--- src/rtl/seq_det_pkg.sv ---
`default_nettype none
// ============================================================================
// Module   : seq_det_pkg
// Brief    : Shared state encodings and sizing helper for the parametrised
//            serial pattern detector.
// Revision : 1.0  initial release
// ============================================================================
package seq_det_pkg;

  // State register width and encodings (kept as plain constants so older
  // blocks that compare raw state values keep working).
  localparam int ST_W = 2;
  localparam logic [ST_W-1:0] ST_FILL  = 2'b00;
  localparam logic [ST_W-1:0] ST_HUNT  = 2'b01;
  localparam logic [ST_W-1:0] ST_MATCH = 2'b10;

  // Bits needed to hold a fill count of 0..w inclusive.
  function automatic int fill_width(input int w);
    return $clog2(w + 1);
  endfunction

endpackage : seq_det_pkg
`default_nettype wire

--- src/rtl/seq_det_match_cnt.sv ---
`default_nettype none
// ============================================================================
// Module   : seq_det_match_cnt
// Brief    : Saturating match counter with synchronous clear. Clear has
//            priority over increment. Only built when SEQ_DET_CNT_EN is
//            defined for the detector top.
// Revision : 1.0  initial release
// ============================================================================
module seq_det_match_cnt #(
  parameter int CNT_W = 8
) (
  input  logic             CLK,
  input  logic             RST,
  input  logic             CLR,
  input  logic             INC,
  output logic [CNT_W-1:0] CNT
);

  localparam logic [CNT_W-1:0] c_CNT_ONE = CNT_W'(1);
  localparam logic [CNT_W-1:0] c_CNT_MAX = '1;

  logic [CNT_W-1:0] r_cnt;

  // Count matches, hold at the top value, clear on request.
  always_ff @(posedge CLK or negedge RST) begin
    if (!RST) begin
      r_cnt <= '0;
    end else if (CLR) begin
      r_cnt <= '0;
    end else if (INC && (r_cnt != c_CNT_MAX)) begin
      r_cnt <= r_cnt + c_CNT_ONE;
    end
  end

  assign CNT = r_cnt;

endmodule : seq_det_match_cnt
`default_nettype wire

--- src/rtl/seq_detector_param.sv ---
`default_nettype none
// ============================================================================
// Module   : seq_detector_param
// Brief    : Runtime-programmable serial bit-pattern detector. Shifts in one
//            qualified bit per cycle, compares the last PATTERN_W bits with a
//            loadable pattern and raises a one-cycle Moore match flag.
//            Overlapping or non-overlapping operation via OVERLAP.
//            Optional saturating match counter: define SEQ_DET_CNT_EN.
//            Without it MATCH_CNT reads 0 and CNT_CLR is ignored.
// Revision : 1.0  initial release
// ============================================================================
module seq_detector_param
  import seq_det_pkg::*;
#(
  parameter int                   PATTERN_W = 4,
  parameter logic [PATTERN_W-1:0] PATTERN   = 4'b1101,
  parameter bit                   OVERLAP   = 1'b1,
  parameter int                   CNT_W     = 8
) (
  input  logic                 CLK,
  input  logic                 RST,
  input  logic                 IN,
  input  logic                 IN_VLD,
  input  logic                 PAT_LOAD,
  input  logic [PATTERN_W-1:0] PAT_IN,
  input  logic                 CNT_CLR,
  output logic                 OUT,
  output logic [CNT_W-1:0]     MATCH_CNT
);

  localparam int                  c_FILL_W   = fill_width(PATTERN_W);
  localparam logic [c_FILL_W-1:0] c_FILL_MAX = c_FILL_W'(PATTERN_W);
  localparam logic [c_FILL_W-1:0] c_FILL_ONE = c_FILL_W'(1);

  logic [PATTERN_W-1:0] r_pat;
  logic [PATTERN_W-1:0] r_hist;
  logic [c_FILL_W-1:0]  r_fill;
  logic [ST_W-1:0]      r_state;

  logic [PATTERN_W-1:0] w_pat_nxt;
  logic [PATTERN_W-1:0] w_hist_nxt;
  logic [c_FILL_W-1:0]  w_fill_nxt;
  logic [ST_W-1:0]      w_state_nxt;

  logic [PATTERN_W-1:0] w_hist_shift;
  logic [c_FILL_W-1:0]  w_fill_inc;
  logic                 w_hit;
  logic [ST_W-1:0]      w_state_eval;

  // Candidate history/fill after accepting the current bit, and the state a
  // hunting detector would move to with it.
  assign w_hist_shift = {r_hist[PATTERN_W-2:0], IN};
  assign w_fill_inc   = (r_fill == c_FILL_MAX) ? c_FILL_MAX : (r_fill + c_FILL_ONE);
  assign w_hit        = (w_fill_inc == c_FILL_MAX) && (w_hist_shift == r_pat);
  assign w_state_eval = w_hit ? ST_MATCH :
                        (w_fill_inc == c_FILL_MAX) ? ST_HUNT : ST_FILL;

  // Next-state, history and pattern update; a pattern load overrides any bit.
  always_comb begin
    w_pat_nxt   = r_pat;
    w_hist_nxt  = r_hist;
    w_fill_nxt  = r_fill;
    w_state_nxt = r_state;
    if (PAT_LOAD) begin
      w_pat_nxt   = PAT_IN;
      w_hist_nxt  = '0;
      w_fill_nxt  = '0;
      w_state_nxt = ST_FILL;
    end else begin
      case (r_state)
        ST_FILL, ST_HUNT: begin
          if (IN_VLD) begin
            w_hist_nxt  = w_hist_shift;
            w_fill_nxt  = w_fill_inc;
            w_state_nxt = w_state_eval;
          end
        end
        ST_MATCH: begin
          if (IN_VLD) begin
            if (OVERLAP) begin
              w_hist_nxt  = w_hist_shift;
              w_fill_nxt  = w_fill_inc;
              w_state_nxt = w_state_eval;
            end else begin
              // Matched bits are consumed: the new bit starts a fresh window.
              w_hist_nxt    = '0;
              w_hist_nxt[0] = IN;
              w_fill_nxt    = c_FILL_ONE;
              w_state_nxt   = ST_FILL;
            end
          end else if (OVERLAP) begin
            w_state_nxt = ST_HUNT;
          end else begin
            w_fill_nxt  = '0;
            w_state_nxt = ST_FILL;
          end
        end
        default: begin
          w_state_nxt = ST_FILL;
        end
      endcase
    end
  end

  // Detector state registers.
  always_ff @(posedge CLK or negedge RST) begin
    if (!RST) begin
      r_pat   <= PATTERN;
      r_hist  <= '0;
      r_fill  <= '0;
      r_state <= ST_FILL;
    end else begin
      r_pat   <= w_pat_nxt;
      r_hist  <= w_hist_nxt;
      r_fill  <= w_fill_nxt;
      r_state <= w_state_nxt;
    end
  end

  // Match flag is a pure decode of the registered state.
  assign OUT = (r_state == ST_MATCH);

`ifdef SEQ_DET_CNT_EN
  logic w_cnt_inc;

  assign w_cnt_inc = (w_state_nxt == ST_MATCH);

  seq_det_match_cnt #(
    .CNT_W (CNT_W)
  ) u_match_cnt (
    .CLK (CLK),
    .RST (RST),
    .CLR (CNT_CLR),
    .INC (w_cnt_inc),
    .CNT (MATCH_CNT)
  );
`else
  logic w_unused_cnt_clr;

  assign w_unused_cnt_clr = CNT_CLR;
  assign MATCH_CNT        = '0;
`endif

endmodule : seq_detector_param
`default_nettype wire
--- config.mk ---
export PLATFORM = ihp-sg13g2
export DESIGN_NAME = seq_detector_param
export DESIGN_NICKNAME = d
export VERILOG_FILES = /design/src/rtl/seq_det_pkg.sv /design/src/rtl/seq_det_match_cnt.sv /design/src/rtl/seq_detector_param.sv
export SDC_FILE = /design/constraint.sdc
export NUM_CORES = 1
export LEC_CHECK = 0
export BUFFER_PORTS_ARGS = -buffer_cell sg13g2_buf_4
export CAP_MARGIN = 30
export CORE_AREA = 20 20 83 86
export CTS_BUF_LIST = sg13g2_buf_4
export DETAILED_ROUTE_END_ITERATION = 10
export DIE_AREA = 0 0 103 106
export GPL_TIMING_DRIVEN = 0
export SLEW_MARGIN = 20
export SYNTH_ARGS = -nofsm -noshare
export SYNTH_HDL_FRONTEND = slang
export SYNTH_SLANG_ARGS = --single-unit
--- constraint.sdc ---
create_clock -name CLK -period 0.8 [get_ports CLK]
set_input_delay 0.08 -clock CLK [delete_from_list [all_inputs] [get_ports CLK]]
set_output_delay 0.08 -clock CLK [all_outputs]
set_load 0.01 [all_outputs]
==> metrics <==
CTS Hold Bufs 0; Req. time, crit path 720 ps; Worst path slowest cell dfrbpq_2; final worst-path cycle share 98.0%; Unique masters post-synth 21; core box area 0.00377 mm2; grt total ovfl 0; Metal4 Usage GRT 0%; worst skew pair latency 170 ps; Final Max Tran Viols 0; DRC Markers 0; Initial DRC Count 34; H-tree Lvls 1; share of layout cells above drive strength 1 22.2%; I/O Buffers 8; initial core utilization 30.7%; clk slew on worst S/H paths 50 ps; cell row count 16; clk_skew 0.829 ps; Seq cells post-synth 12; Die Area 0.0109 mm2; crit path kind reg2out; WHS 47.7 ps; CTS Buffer Depth 2; Pwr Total 1.25 mW; total track usage 2.49%; Peak VDD IR 2.46 mV; first-pass GRT wire length 2920 um; Crit. End Element output port; fmax 1.28 GHz; clock root buffer buf_4; unrepaired setup endpoints after global routing yes; Layout Nets 102; max incr delay on CP 210 ps; die height 106 um; IO Pins 19; drt first pass iters 3; Metal3 Resource Use GR 4.15%; Metal2 usage 6.11%; Routed WL 1820 um; final hold violations 0; largest net degree at the start of global routing 9; Worst-Margin Slew 211 ps; clock period minus worst slack 784 ps; tap cells 0; TritonCTS clock tree done; total number of vias 455; initial antenna violation count 0; synth warn 1; DP HPWL 1510 um; crit path buf inv count 1; max-fanout violation count 0; Setup-failing EPs final 0; Syn Inst Count 68; CP Launch Type flip-flop; Syn Area/Cell 17.0 um2; synthesized area 0.00116 mm2; Power Density 886 mW/mm2; max cap viols 0; status finished, final reports clean; Post-DRT Antenna Nets 0; Min-Delay Path Class in2reg; GRT busiest layer Metal2; RD Place Congestion 0.500; CTS Sinks 12; CP Max Fanout 4; Via density 5.06; Critical Path AT 700 ps; TritonCTS Buffers 3; critical path cell sequence nor2b_1 -> buf_4; chip width 103 um; Static Leak 158 nW; register area share after synthesis 50.8%; Layout area overhead 21.6%; vias in the first global route 487; # diodes 0; drt wl/cell 20.3 um; crit-path leading delay family flip-flops; slew margin rel. 91.6%
## cell families after synthesis
logic type | count (synthesis) | synth area share [%]
other | 1 | 0.627
XOR/XNOR | 6 | 7.52
multiplexers | 5 | 7.84
AND/OR/NAND/NOR | 23 | 17.2
buffers and inverters | 14 | 10.5
AO/OA/AOI/OAI | 7 | 5.49
flip-flops | 12 | 50.8
## synthesized netlist by cell type, drive strengths merged
cell / instances / area share [%]
dfrbpq: 12 / 51
buf: 11 / 9.1
nor2: 8 / 5.0
nor2b: 6 / 4.7
mux2: 5 / 7.8
o21ai: 4 / 3.1
xor2: 4 / 5.0
a21oi: 3 / 2.4
inv: 3 / 1.4
nand2: 2 / 1.6
nand4: 2 / 1.9
nor3: 2 / 1.6
xnor2: 2 / 2.5
and2: 1 / 0.78
nand3: 1 / 0.78
nor4: 1 / 0.94
tielo: 1 / 0.63
## what timing repair did
item | CTS | global route
setup endpoints to repair | 4 | 7
pin swaps | 0 | 2
resized for setup | 2 | 3
setup buffers | 0 | 1
## metal layers
metal	wire length (um)	part of all wire (%)
Metal3	902	49
Metal4	5	0.27
Metal2	916	50
Metal5	0	0
## per-stage QoR
step,util (%),cells,area [um2],setup slack [ps],TNS [ps]
2_1_floorplan,-,75,1210,60.5,0
3_3_place_gp,35.1,83,1320,15.2,0
3_5_place_dp,35.7,86,1350,3.49,0
4_1_cts,36.9,89,1390,4.38,0
5_1_grt,37.3,90,1410,-21.7,-45.0
6_report,37.3,90,1410,16.1,0
## power breakdown
group,internal (mW),switching (mW)
clock,0.138,0.127
combinational,0.0700,0.0543
sequential,0.842,0.0162
## flip-flops by register name, indices dropped and copies added, names as in the netlist
register	count
r_state	2
r_fill	3
r_hist	3
r_pat	4
## path summary, 6_finish.rpt
path,start,endpoint,slack [ps],depth (start not counted)
setup / recovery,r_state[1]$_DFFE_PN0P_,OUT,20,2
hold / removal,PAT_IN[3],r_pat[3]$_DFFE_PN1P_,50,2
setup reg to reg,r_state[0]$_DFFE_PN0P_,r_hist[2]$_DFFE_PN0P_,30,5
hold reg to reg,r_pat[2]$_DFFE_PN1P_,r_pat[2]$_DFFE_PN1P_,320,2
max in group asynchronous,RST,r_pat[3]$_DFFE_PN1P_,450,2
min in group asynchronous,RST,r_state[1]$_DFFE_PN0P_,240,2
## final cells by class
type	count	area, um2
plain buffers	11	105
clock buffers	3	43.5
fillers	230	2370
inverters	3	16.3
multi-input cells	41	445
flip-flops and latches	12	595
tie cells	8	58.1
repair buffers	12	145
## cells in the final DEF (no fill, tap or decap), types with 2 or more instances in the layout
cell type / netlist / final
buf_1: 8 / 12
dfrbpq_2: 0 / 4
nand4_1: 2 / 2
xnor2_1: 2 / 2
xor2_1: 4 / 4
buf_4: 1 / 12
nor3_1: 2 / 2
dfrbpq_1: 12 / 8
a21oi_1: 3 / 3
nor2b_1: 6 / 5
inv_1: 3 / 3
mux2_1: 5 / 5
tielo: 1 / 8
o21ai_1: 4 / 4
nor2_1: 8 / 8
Note: power is estimated with default switching activity, not from simulation.
